===== config.mk =====
export PLATFORM = asap7
export DESIGN_NAME = control_unit
export DESIGN_NICKNAME = d
export VERILOG_FILES = /design/src/rtl/ctrl_defs.sv /design/src/rtl/step_counter.sv /design/src/rtl/control_unit.sv
export SDC_FILE = /design/constraint.sdc
export NUM_CORES = 1
export LEC_CHECK = 0
export BUFFER_PORTS_ARGS = -buffer_cell BUFx4_ASAP7_75t_R
export CAP_MARGIN = 20
export CORE_AREA = 1.5 1.5 5.6 5.8
export CORNER = BC
export CTS_CLUSTER_DIAMETER = 30
export DETAILED_ROUTE_END_ITERATION = 10
export DIE_AREA = 0 0 7.1 7.3
export GPL_TIMING_DRIVEN = 0
export PLACE_DENSITY = 0.79
export SYNTH_ARGS = -nofsm -noshare
export SYNTH_HDL_FRONTEND = slang
export SYNTH_SLANG_ARGS = --single-unit

===== constraint.sdc =====
# times in ps, capacitances in fF
create_clock -name clock -period 170 [get_ports clock]
set_input_delay 25.5 -clock clock [delete_from_list [all_inputs] [get_ports clock]]
set_output_delay 25.5 -clock clock [all_outputs]
set_load 3 [all_outputs]

===== src/rtl/ctrl_defs.sv =====
// Shared opcode encodings, micro-step indices and control-word layout for the
// control unit and the assembler-side test data.
package ctrl_defs;

  localparam logic [3:0] OP_NOP = 4'h0;
  localparam logic [3:0] OP_LDA = 4'h1;
  localparam logic [3:0] OP_ADD = 4'h2;
  localparam logic [3:0] OP_SUB = 4'h3;
  localparam logic [3:0] OP_STA = 4'h4;
  localparam logic [3:0] OP_LDI = 4'h5;
  localparam logic [3:0] OP_JMP = 4'h6;
  localparam logic [3:0] OP_JC  = 4'h7;
  localparam logic [3:0] OP_JZ  = 4'h8;
  localparam logic [3:0] OP_OUT = 4'hE;
  localparam logic [3:0] OP_HLT = 4'hF;

  localparam logic [2:0] STEP_T0 = 3'd0;
  localparam logic [2:0] STEP_T1 = 3'd1;
  localparam logic [2:0] STEP_T2 = 3'd2;
  localparam logic [2:0] STEP_T3 = 3'd3;
  localparam logic [2:0] STEP_T4 = 3'd4;
  localparam logic [2:0] STEP_T5 = 3'd5;

  typedef enum logic [2:0] {
    T0 = STEP_T0,
    T1 = STEP_T1,
    T2 = STEP_T2,
    T3 = STEP_T3,
    T4 = STEP_T4,
    T5 = STEP_T5
  } step_e;

  typedef struct packed {
    logic pc_out;
    logic pc_inc;
    logic jmp;
    logic mar_in;
    logic ram_in;
    logic ram_out;
    logic ir_in;
    logic ir_out;
    logic a_in;
    logic a_out;
    logic b_in;
    logic alu_out;
    logic sub;
    logic flags_in;
    logic out_in;
  } ctrl_t;

endpackage


===== src/rtl/step_counter.sv =====
// Six-step micro-sequencer with halt latch; clear has priority over halt and advance.
//   state | meaning
//   T0    | fetch: PC to MAR
//   T1    | fetch: RAM to IR
//   T2    | fetch: PC increment
//   T3-T5 | execute micro-ops (T4 is also the frozen step while halted)
module step_counter
  import ctrl_defs::*;
(
  input  logic  clock,
  input  logic  clear,
  input  logic  halt_req_i,
  output step_e step_o,
  output logic  halted_o
);

  step_e step_q, step_d;
  logic  halted_q, halted_d;

  always_ff @(posedge clock) begin
    if (clear) begin
      step_q   <= T0;
      halted_q <= 1'b0;
    end else begin
      step_q   <= step_d;
      halted_q <= halted_d;
    end
  end

  always_comb begin
    step_d   = step_q;
    halted_d = halted_q;
    if (!halted_q) begin
      unique case (step_q)
        T0:      step_d = T1;
        T1:      step_d = T2;
        T2:      step_d = T3;
        T3:      step_d = T4;
        T4:      step_d = T5;
        T5:      step_d = T0;
        default: step_d = T0;
      endcase
      // Halt is requested only in T3, so the counter parks on T4.
      if (halt_req_i) halted_d = 1'b1;
    end
  end

  assign step_o   = step_q;
  assign halted_o = halted_q;

endmodule


===== src/rtl/control_unit.sv =====
// Microcoded control unit: fixed 3-step fetch, opcode-dependent execute steps,
// all control lines decoded combinationally from step, opcode, flags and halt.
module control_unit
  import ctrl_defs::*;
(
  input  logic       clock,
  input  logic       clear,
  input  logic [3:0] opcode,
  input  logic       carry_flag,
  input  logic       zero_flag,
  output logic       pc_out,
  output logic       pc_inc,
  output logic       jmp,
  output logic       mar_in,
  output logic       ram_in,
  output logic       ram_out,
  output logic       ir_in,
  output logic       ir_out,
  output logic       a_in,
  output logic       a_out,
  output logic       b_in,
  output logic       alu_out,
  output logic       sub,
  output logic       flags_in,
  output logic       out_in,
  output logic       halted,
  output logic [2:0] t_state
);

  step_e step;
  logic  halt_req;
  ctrl_t ctl;

  step_counter u_step (
    .clock      (clock),
    .clear      (clear),
    .halt_req_i (halt_req),
    .step_o     (step),
    .halted_o   (halted)
  );

  assign halt_req = !halted && (step == T3) && (opcode == OP_HLT);

  always_comb begin
    ctl = '0;
    if (!halted) begin
      unique case (step)
        T0: begin ctl.pc_out = 1'b1; ctl.mar_in = 1'b1; end
        T1: begin ctl.ram_out = 1'b1; ctl.ir_in = 1'b1; end
        T2: ctl.pc_inc = 1'b1;
        T3: begin
          case (opcode)
            OP_LDA, OP_ADD, OP_SUB, OP_STA: begin ctl.ir_out = 1'b1; ctl.mar_in = 1'b1; end
            OP_LDI: begin ctl.ir_out = 1'b1; ctl.a_in = 1'b1; end
            OP_JMP: begin ctl.ir_out = 1'b1; ctl.jmp = 1'b1; end
            OP_JC:  begin ctl.ir_out = carry_flag; ctl.jmp = carry_flag; end
            OP_JZ:  begin ctl.ir_out = zero_flag; ctl.jmp = zero_flag; end
            OP_OUT: begin ctl.a_out = 1'b1; ctl.out_in = 1'b1; end
            default: ;
          endcase
        end
        T4: begin
          case (opcode)
            OP_LDA:         begin ctl.ram_out = 1'b1; ctl.a_in = 1'b1; end
            OP_ADD, OP_SUB: begin ctl.ram_out = 1'b1; ctl.b_in = 1'b1; end
            OP_STA:         begin ctl.a_out = 1'b1; ctl.ram_in = 1'b1; end
            default: ;
          endcase
        end
        T5: begin
          if (opcode == OP_ADD || opcode == OP_SUB) begin
            ctl.alu_out  = 1'b1;
            ctl.a_in     = 1'b1;
            ctl.flags_in = 1'b1;
            ctl.sub      = (opcode == OP_SUB);
          end
        end
        default: ;
      endcase
    end
  end

  assign pc_out   = ctl.pc_out;
  assign pc_inc   = ctl.pc_inc;
  assign jmp      = ctl.jmp;
  assign mar_in   = ctl.mar_in;
  assign ram_in   = ctl.ram_in;
  assign ram_out  = ctl.ram_out;
  assign ir_in    = ctl.ir_in;
  assign ir_out   = ctl.ir_out;
  assign a_in     = ctl.a_in;
  assign a_out    = ctl.a_out;
  assign b_in     = ctl.b_in;
  assign alu_out  = ctl.alu_out;
  assign sub      = ctl.sub;
  assign flags_in = ctl.flags_in;
  assign out_in   = ctl.out_in;
  assign t_state  = step;

endmodule


======== Word level (Yosys, flattened, before mapping) ========
Cells that the tools add are included.
storage, ports and cells
  output and inout port bits .............. 19
  input bits .............................. 8
  word-level logic and storage cells ...... 54
  flip-flop bits (word level) ............. 4
cells by class
  reduce and logical (&&, ||, !) cells .... 9
  mux-type cells .......................... 28
  eq/ne operators ......................... 15
operator list
  operator            number
  $mux 1              18
  $eq 4x3->1 const B  4
  $mux 15             1
  $pmux 3 s5          1
  $eq 4x4->1 const B  3
  $pmux 1 s3          3
  $eq 4x2->1 const B  2
  $eq 3x2->1 const B  2
  $eq 3x3->1 const B  2
  $mux 3              2
  $pmux 1 s2          3
  $reduce_or 6->1     1
  $eq 4x1->1 const B  1
  $reduce_or 4->1     1
  $eq 3x1->1 const B  1
  $logic_not 3->1     1
  $reduce_or 3->1     1
  $logic_and 1x1->1   2
  $reduce_or 2->1     1
  $logic_not 1->1     1
  $logic_or 1x1->1    1

======== Longest topological paths before layout ========
Gate-level depths: netlist (run 1).
  word-level depth ........................ 5
  gate-level depth with buffers ........... 5

======== Hierarchy ========
From an unflattened synthesis (run 1), not the netlist that was laid out.
unflattened totals
  cells, all modules ...................... 71
  area total of the unflattened synthesis .. 7.290 µm²
by module, submodules not included
  module        times used  seq. area each (µm²)  area each (µm²)  cells an instance
  control_unit  1           0.000                 4.651            50
  step_counter  1           1.166                 2.639            21

======== Worst setup path before layout (run 1) ========
Ideal clock, no wire load.
  path type ............................... reg2out
  from .................................... register u_step.step_q[0], in the netlist u_step.step_o[0]
  to ...................................... output port out_in
  data arrival time ....................... 141.0 ps
  slack ................................... 3.5 ps
  stages on the path, launching flop included .. 5
  buffers on the path ..................... 0
  required time ........................... 144.5 ps
  cells stage by stage .................... DFFHQNx1 > INVx4 > AND4x2 > AND3x1 > AND3x1
on the way
  longest elaborated chain between the ends .. 3
RTL lines
  what                    line                RTL
  from (decl)             step_counter.sv:17  step_e step_q, step_d;
  from (signal assigned)  step_counter.sv:25  step_q <= step_d;
  $eq 3x2->1              control_unit.sv:47  unique case (step)
  $mux 1                  control_unit.sv:47
  $mux 15                 control_unit.sv:46  if (!halted) begin
  to (decl)               control_unit.sv:25  output logic out_in,
Every way passes these cells.

======== Final worst setup path (run 1) ========
  from .................................... register u_step.step_q[1], in the netlist u_step.step_o[1]
  to ...................................... output port out_in
Same word-level chain as after synthesis.

==> flow_summary.json, run 1 <==
{
  "path_class": "reg -> out",
  "root_buffer": "BUFx2",
  "cts.clk_slew.worst_paths_ps": 8,
  "relSlewSlack_pct": 89.5,
  "grt_max_degree": 11,
  "die_width_um": 7.10,
  "power_per_cell_area_nw_per_um2": 13300,
  "rsz0062_at_grt": "true",
  "worstPathCellList": "INVx3 -> AND4x2 -> AND3x1 -> AND3x1 -> BUFx4f",
  "grt_pass1_vias": 727,
  "drt-m2-wl_um": 73,
  "timing.rr.start": "u_step.step_o[1]",
  "period_share_pct": 115,
  "wl_per_cell_um": 1.54,
  "status": "finished, violations left",
  "die_h_um": 7.30,
  "setup_viol": 13,
  "drive_above_1_share_pct": 68.9,
  "pre_cts_ws_ps": -12.2,
  "fin_nets": 113,
  "holdPathStages": 3,
  "slowest_stage": "DFFHQNx2",
  "clock_latency_ps": 25,
  "fin_cells": 133,
  "m4RoutedLength_um": 18,
  "p_leak_nw": 10.2,
  "ys_types": 19,
  "initial_core_util_pct": 38.8,
  "fin_ws_ps": -26.0,
  "start_kind": "flip-flop",
  "dp_hpwl_um": 141,
  "vias": 768,
  "hold_viol": 0,
  "cts.sinks": 4,
  "dr.pass1.iters": 2,
  "layout_min_cycle_time_ps": 196,
  "cts_buffers": 3,
  "critical-path-max-stage-delay_ps": 49,
  "grt_first_pass_wirelength_um": 308,
  "whs_ps": 26.6,
  "rows": 15,
  "grt_usage_pct": 4.63,
  "cp.required_ps": 145,
  "ir_drop_v": 0.00284,
  "hp-start": "clear",
  "synth_top_cell_by_area": "DFFHQNx1",
  "drv_cap": 0,
  "synth-seq-area-share_pct": 18.3,
  "reg2reg_depth": 5,
  "hold_path_class": "in -> reg",
  "num-fill-cells": 94,
  "combPwrFrac_pct": 51.3,
  "dieArea_um2": 51.8,
  "synthCells": 63,
  "drt_iter0_drc": 8,
  "hold_path_end": "u_step.halted_o",
  "fin_skew_ps": 0.858,
  "arrival_ps": 170,
  "dp.cells": 117,
  "io_pins": 27,
  "synth.area.top_cells": "DFFHQNx1, AND3x1, AND2x2",
  "power.switching_uw": 53.7,
  "slew_violations": 0,
  "portBuffers": 24,
  "r2r-end": "u_step.halted_o",
  "fmax_ghz": 5.10,
  "cp-end-kind": "primary output",
  "internal_power_uw": 111,
  "cp_max_fo": 5,
  "cts.path.max_buffers": 2,
  "seqPwrFrac_pct": 25.5,
  "drc": 0,
  "diodes": 0,
  "syn_avg_cell_area_um2": 0.101,
  "h-tree-depth": 1,
  "synth_area_um2": 6.36,
  "wl_um": 205,
  "tns_ps": -181,
  "violations": "negative setup slack",
  "cts_tree": "done",
  "place.gp.congestion": 0.479,
  "ys_ff_latch": 4,
  "tightest_slew_ps": 33.5,
  "crit_top_cell": "AND3x1",
  "yosysTopAreaCellShare_pct": 18.3,
  "coreArea_um2": 16.4,
  "fin_util_pct": 75.1,
  "ys_warn_count": 1,
  "ant_nets": 0,
  "switching_share_pct": 32.6,
  "syn_nets": 71,
  "power.share.clock_pct": 23.2,
  "r2r_slack_ps": 10,
  "synthToLayoutAreaGrowth_pct": 93.8,
  "wl_m3_um": 98,
  "grt_overflow": 0,
  "via_per_inst": 5.77
}
==> routing by layer <==
metal / share of wire, % / GRT usage (%)
M3: 48 / 9.39
M7: 0 / 0
M5: 7.3 / 2.71
M2: 36 / 8.70
M6: 0 / 0
M4: 8.8 / 1.78
==> power by group through the flow <==
stage | registers, mW | logic, mW | clock network (mW)
2_1_floorplan | 0.0423 | 0.0394 | 0
3_3_place_gp | 0.0426 | 0.0612 | 0
3_5_place_dp | 0.0426 | 0.0613 | 0
4_1_cts | 0.0417 | 0.0765 | 0.0382
5_1_grt | 0.0419 | 0.0867 | 0.0410
6_report | 0.0419 | 0.0843 | 0.0382
==> cell usage in the layout (no fill, tap or decap), types with 2 or more instances in the layout <==
cell type,Yosys,routed
BUFx4f,0,7
AND3x4,0,2
AO21x1,8,8
AND4x1,2,2
BUFx3,1,11
DFFHQNx2,0,2
OA211x2,3,3
BUFx6f,0,11
BUFx4,0,10
BUFx2,2,4
NOR2x1,3,3
DFFHQNx1,4,2
OA21x2,5,5
AND2x2,9,6
INVx1,7,6
AND2x4,0,3
AND3x1,10,8
==> final cells by class <==
class / count / area, um2 / share of cell area [%]
sequential: 4 / 1.20 / 9.70
buffer: 3 / 0.248 / 2.01
multi-input combinational: 47 / 5.07 / 41.2
clock buffer: 3 / 0.219 / 1.78
tap: 30 / 0.875 / 7.10
inverter: 9 / 0.481 / 3.91
timing repair buffer: 37 / 4.23 / 34.3
==> cell families after synthesis <==
kind of cell           count (synthesis)  synth area share (%)
XOR/XNOR                               1                  2.52
AND/OR/NAND/NOR                       29                  41.7
buffers and inverters                 12                  11.0
flip-flops                             4                  18.3
AO/OA/AOI/OAI                         17                  26.4
==> worst max-delay path by stage <==
stage | from | to | depth (start not counted)
finish | u_step.step_o[1] | out_in | 5
global placement | u_step.step_o[0] | a_out | 5
floorplan | u_step.step_o[0] | out_in | 4
detailed placement | u_step.step_o[0] | a_out | 5
CTS | u_step.step_o[1] | out_in | 5
global route | u_step.step_o[0] | out_in | 5
==> through the flow <==
stage	power [mW]	area, um2
3_3_place_gp	0.104	9.68
2_1_floorplan	0.0818	6.36
4_1_cts	0.156	11.6
6_report	0.164	12.3
3_5_place_dp	0.104	9.68
5_1_grt	0.170	12.3
==> what timing repair did <==
item                                    4_1_cts  5_1_grt
pin swaps                                     7        8
hold buffers                                  0        0
gates resized for setup                      28        9
endpoints found under the setup margin       13       15
setup buffers                                 8        5
hold endpoints to repair                      0        0
==> sequential cells by signal, summed over array words and instances (netlist names) <==
| register | count |
|---|---|
| u_step.halted_o | 1 |
| u_step.step_o | 3 |
==> Yosys cell counts, drive strengths merged <==
master,n
DFFHQN,4
OA21,5
XNOR2,1
AND5,2
AND2,9
AO32,1
AO21,8
AND4,3
NOR2,3
OA211,3
BUF,3
OR2,1
INV,9
AND3,10
OR3,1
==> critical path, delay by kind of cell (launching register included) <==
kind / cells / cell delay, ps
and+or+nand+nor: 3 / 71
DFF: 1 / 49
buffers and inverters: 2 / 23
(Power assumes the default switching activity.)
==> run 2, diff against run 1 <==
--- a/config.mk
+++ b/config.mk
@@ -5,15 +5,16 @@
 export SDC_FILE = /design/constraint.sdc
 export NUM_CORES = 1
 export LEC_CHECK = 0
-export BUFFER_PORTS_ARGS = -buffer_cell BUFx4_ASAP7_75t_R
 export CAP_MARGIN = 20
 export CORE_AREA = 1.5 1.5 5.6 5.8
 export CORNER = BC
 export CTS_CLUSTER_DIAMETER = 30
 export DETAILED_ROUTE_END_ITERATION = 10
 export DIE_AREA = 0 0 7.1 7.3
+export DONT_BUFFER_PORTS = 1
 export GPL_TIMING_DRIVEN = 0
-export PLACE_DENSITY = 0.79
+export PLACE_DENSITY = 0.64
+export SLEW_MARGIN = 40
 export SYNTH_ARGS = -nofsm -noshare
 export SYNTH_HDL_FRONTEND = slang
 export SYNTH_SLANG_ARGS = --single-unit
==> run 2 against run 1 <==
The run still ends with negative setup slack unresolved. Via count shrank 20%. Setup slack gained 7.7 ps. Sequential power is essentially flat. Critical endpoint unchanged. Critical path depth down 1. First-iteration DRC count increased to 2.5 times the previous value. Largest power group unchanged. Utilization decreased by 24 points.
==> flow_summary.json, run 2 (synthesis results as in run 1) <==
{
  "status": "finished, violations left",
  "violations": "negative setup slack",
  "fmax_ghz": 5.31,
  "grt_usage_pct": 4.13,
  "wl_per_cell_um": 1.70,
  "die_h_um": 7.30,
  "wl_um": 173,
  "cts_tree": "done",
  "hold_path_class": "in -> reg",
  "largest_reg_flops": 3,
  "cp-end-kind": "primary output",
  "arrival_ps": 163,
  "slew_violations": 0,
  "start_kind": "flip-flop",
  "dp_hpwl_um": 133,
  "cts_buffers": 3,
  "p_leak_nw": 5.94,
  "layout_min_cycle_time_ps": 188,
  "vias": 617,
  "dieArea_um2": 51.8,
  "io_pins": 27,
  "ir_drop_v": 0.00387,
  "total_power_uw": 127,
  "via_per_inst": 6.05,
  "grt_pass1_vias": 604,
  "area.sequential_um2": 1.21,
  "initial_core_util_pct": 38.8,
  "hold_viol": 0,
  "drt_iter0_drc": 20,
  "die_width_um": 7.10,
  "cts_hold_repair.buffers": 0,
  "rows": 15,
  "drv_cap": 0,
  "dr.pass1.iters": 3,
  "setup_viol": 10,
  "synthToLayoutAreaGrowth_pct": 32.1,
  "root_buffer": "BUFx2",
  "cp.required_ps": 145,
  "cp_max_fo": 5,
  "cts.clk_slew.worst_paths_ps": 7,
  "diodes": 0,
  "multi_input_area_um2": 4.83,
  "cts.sinks": 4,
  "power_per_cell_area_nw_per_um2": 15200,
  "grt_overflow": 0,
  "cts.path.max_buffers": 2,
  "ant_nets": 0,
  "dp.cells": 93,
  "period_share_pct": 111,
  "rsz0062_at_grt": "true",
  "grt_max_degree": 11,
  "path_class": "reg -> out",
  "fin_nets": 82,
  "slowest_stage": "DFFHQNx2",
  "tightest_slew_ps": 40.8,
  "critical-path-max-stage-delay_ps": 48,
  "relSlewSlack_pct": 87.2,
  "place.gp.congestion": 0.457,
  "clock_latency_ps": 25,
  "worstPathCellList": "INVx3 -> AND4x2 -> AND3x1 -> AND3x2",
  "drc": 0,
  "final_cell_mix": "AND2x2, BUFx3, INVx1, AND3x1, AO21x1",
  "num-fill-cells": 105,
  "fin_skew_ps": 0.985,
  "coreArea_um2": 16.4,
  "grt_first_pass_wirelength_um": 265,
  "fin_ws_ps": -18.3,
  "tns_ps": -85.4,
  "fin_cells": 102,
  "h-tree-depth": 1,
  "portBuffers": 0,
  "drive_above_1_share_pct": 63.9
}
-- run 2: cell count changes in the layout (fill, tap and decap cells not counted), moves of 3 or more --
cell / delta
BUFx4f: -7
BUFx6f: -11
BUFx4: -10
AND3x2: +4
BUFx3: -3
-- run 2: area by class of cell --
class | instances | area share, %
timing repair buffer | 6 | 6.25
clock buffer | 3 | 2.60
tap | 30 | 10.4
sequential | 4 | 14.4
inverter | 9 | 5.90
multi-input combinational | 47 | 57.5
buffer | 3 | 2.95
-- run 2: worst paths after layout --
check / cells past startpoint / endpoint / startpoint / slack [ps]
max: 4 / out_in / u_step.step_o[1] / -18
min: 2 / u_step.halted_o / clear / 11
max reg2reg: 5 / u_step.halted_o / u_step.step_o[1] / 5
min reg2reg: 3 / u_step.step_o[0] / u_step.step_o[0] / 73
-- run 2: metrics by stage --
step	instance area, um2	worst slack [ps]	hold WS (ps)	utilization (%)
floorplan	6.36	3.47	34.8	-
global placement	7.23	-5.10	36.9	44.1
detailed placement	7.23	-5.27	37.5	44.1
CTS	8.40	-17.6	10.7	51.2
global route	8.40	-22.8	11.4	51.2
finish	8.40	-18.3	11.1	51.2
-- run 2: layer usage --
layer	share of wire, %	track usage, %	vias to the layer above	routed length, um
M7	0	0	-	0
M6	0	0	0	0
M5	10	2.46	0	18
M4	14	3.00	19	24
M3	47	8.32	54	82
M2	27	6.57	304	47
M1	-	-	240	-
-- run 2: where the power goes --
group          total [mW]  internal, mW  leakage (nW)  switching [mW]
sequential         0.0418        0.0390         0.771         0.00278
clock              0.0371        0.0232         0.130          0.0139
combinational      0.0485        0.0220          5.03          0.0265
-- run 2: critical path, delay by kind of cell (launching register included) --
kind,cells,cell delay (ps)
buffers and inverters,1,15
and+or+nand+nor,3,74
DFF,1,48
-- run 2: timing repair --
item | in CTS | in global routing
pin swaps | 1 | 1
gates resized for setup | 15 | 0
setup endpoints to repair | 12 | 11
setup buffers | 6 | 0
==> run 3, diff against run 2 <==
==> constraint.sdc (replaced) <==
# times in ps, capacitances in fF
create_clock -name clock -period 190 [get_ports clock]
set_input_delay 28.5 -clock clock [delete_from_list [all_inputs] [get_ports clock]]
set_output_delay 28.5 -clock clock [all_outputs]
set_load 3 [all_outputs]
==> run 3 against run 2 <==
The run still ends with negative setup slack unresolved. Global-route usage shrank 0.16 points. Final cell count is 0.98% lower. First-iteration DRC count rose by 50%. Clock skew is 0.14 ps higher. Routed wire length shrank 1.2%. Cell area is 3.1% lower. Register-to-register slack improved by 20 ps. Flip-flop and latch count did not move. Power down 11%.
==> flow_summary.json, run 3 (synthesis results as in run 1) <==
{
  "via_per_inst": 6.19,
  "relSlewSlack_pct": 87.1,
  "drt_iter0_drc": 30,
  "synthToLayoutAreaGrowth_pct": 28.0,
  "wl_per_cell_um": 1.69,
  "hold_viol": 0,
  "grt_pass1_vias": 592,
  "busiest_layer": "M3",
  "critical-path-max-stage-delay_ps": 48,
  "p_leak_nw": 5.54,
  "start_kind": "flip-flop",
  "worstPathCellList": "INVx3 -> AND4x2 -> AND3x1 -> AND3x2",
  "dieArea_um2": 51.8,
  "fin_nets": 81,
  "initial_core_util_pct": 38.8,
  "die_width_um": 7.10,
  "arrival_ps": 163,
  "drv_cap": 0,
  "place.gp.congestion": 0.457,
  "fin_util_pct": 49.6,
  "cts_tree": "done",
  "cts.path.max_buffers": 2,
  "io_pins": 27,
  "coreArea_um2": 16.4,
  "num-fill-cells": 107,
  "power_per_cell_area_nw_per_um2": 13900,
  "grt_overflow": 0,
  "ir_drop_v": 0.00328,
  "layout_min_cycle_time_ps": 192,
  "slew_violations": 0,
  "setup_viol": 2,
  "cts.sinks": 4,
  "dp.cells": 93,
  "grt_usage_pct": 3.98,
  "rsz0062_at_grt": "true",
  "h-tree-depth": 1,
  "dr.pass1.iters": 2,
  "period_share_pct": 101,
  "root_buffer": "BUFx2",
  "cts_buffers": 3,
  "drive_above_1_share_pct": 54.9,
  "portBuffers": 0,
  "status": "finished, violations left",
  "cp-end-kind": "primary output",
  "wl_um": 171,
  "tightest_slew_ps": 41.1,
  "drc": 0,
  "slowest_stage": "DFFHQNx2",
  "grt_max_degree": 11,
  "m4_usage_pct": 2.92,
  "grt_use_m2_pct": 6.36,
  "cp_max_fo": 5,
  "vias": 625,
  "use_m3_pct": 7.82,
  "die_h_um": 7.30,
  "grt_first_pass_wirelength_um": 255,
  "final_cell_mix": "AND2x2, AND3x1, AO21x1, INVx1, BUFx3",
  "cts.clk_slew.worst_paths_ps": 7,
  "fmax_ghz": 5.22,
  "cp.required_ps": 162,
  "hold_path_class": "in -> reg",
  "ant_nets": 0,
  "dp_hpwl_um": 133,
  "violations": "negative setup slack",
  "clock_latency_ps": 25,
  "diodes": 0,
  "largest_reg_flops": 3,
  "fin_skew_ps": 1.12,
  "fin_ws_ps": -1.51,
  "rows": 15,
  "path_class": "reg -> out",
  "fin_cells": 101
}
## run 3: timing repair
item	4_1_cts	5_1_grt
hold buffers	0	0
endpoints found under the setup margin	6	4
setup buffers	5	0
pin swaps	1	1
resized for setup	6	0
## run 3: final timing paths
check	start	end	slack, ps	cells past startpoint
setup / recovery	u_step.step_o[1]	out_in	-2	4
hold / removal	clear	u_step.halted_o	14	2
setup reg to reg	u_step.step_o[1]	u_step.halted_o	24	5
hold reg to reg	u_step.step_o[0]	u_step.step_o[0]	73	3
## run 3: cell type report
class | instances | area [um2] | share of cell area (%)
multi-input cells | 47 | 4.68 | 57.5
flip-flops and latches | 4 | 1.21 | 14.9
plain buffers | 3 | 0.233 | 2.87
clock buffers | 3 | 0.219 | 2.69
repair buffers | 5 | 0.437 | 5.38
inverters | 9 | 0.481 | 5.91
well taps | 30 | 0.875 | 10.8
## run 3: report_power, final
group / total [mW] / switching [mW] / internal (mW)
clock: 0.0336 / 0.0129 / 0.0208
sequential: 0.0374 / 0.00256 / 0.0349
combinational: 0.0421 / 0.0234 / 0.0186
## run 3: critical path: cells and delay by family, from the launching register on
kind,cells,cell delay (ps)
buffers and inverters,1,15
AND/OR/NAND/NOR,3,74
flip-flops,1,48
## run 3: metrics by stage
| stage | hold slack, ps | cell area, um2 | total power [mW] | setup slack [ps] | setup TNS (ps) |
|---|---|---|---|---|---|
| CTS | 13.7 | 8.14 | 0.113 | -0.542 | -0.587 |
| finish | 13.6 | 8.14 | 0.113 | -1.51 | -2.59 |
| floorplan | 37.8 | 6.36 | 0.0731 | 20.5 | 0 |
| global route | 14.4 | 8.14 | 0.117 | -5.76 | -15.3 |
| global placement | 39.9 | 7.23 | 0.0765 | 11.9 | 0 |
| detailed placement | 40.5 | 7.23 | 0.0766 | 11.7 | 0 |
## run 3: metal layers
metal | share of wire [%] | vias up | wire length, um
M1 | - | 238 | -
M2 | 26 | 300 | 45
M3 | 45 | 66 | 77
M4 | 16 | 21 | 27
M5 | 12 | 0 | 21
M6 | 0 | 0 | 0
M7 | 0 | - | 0
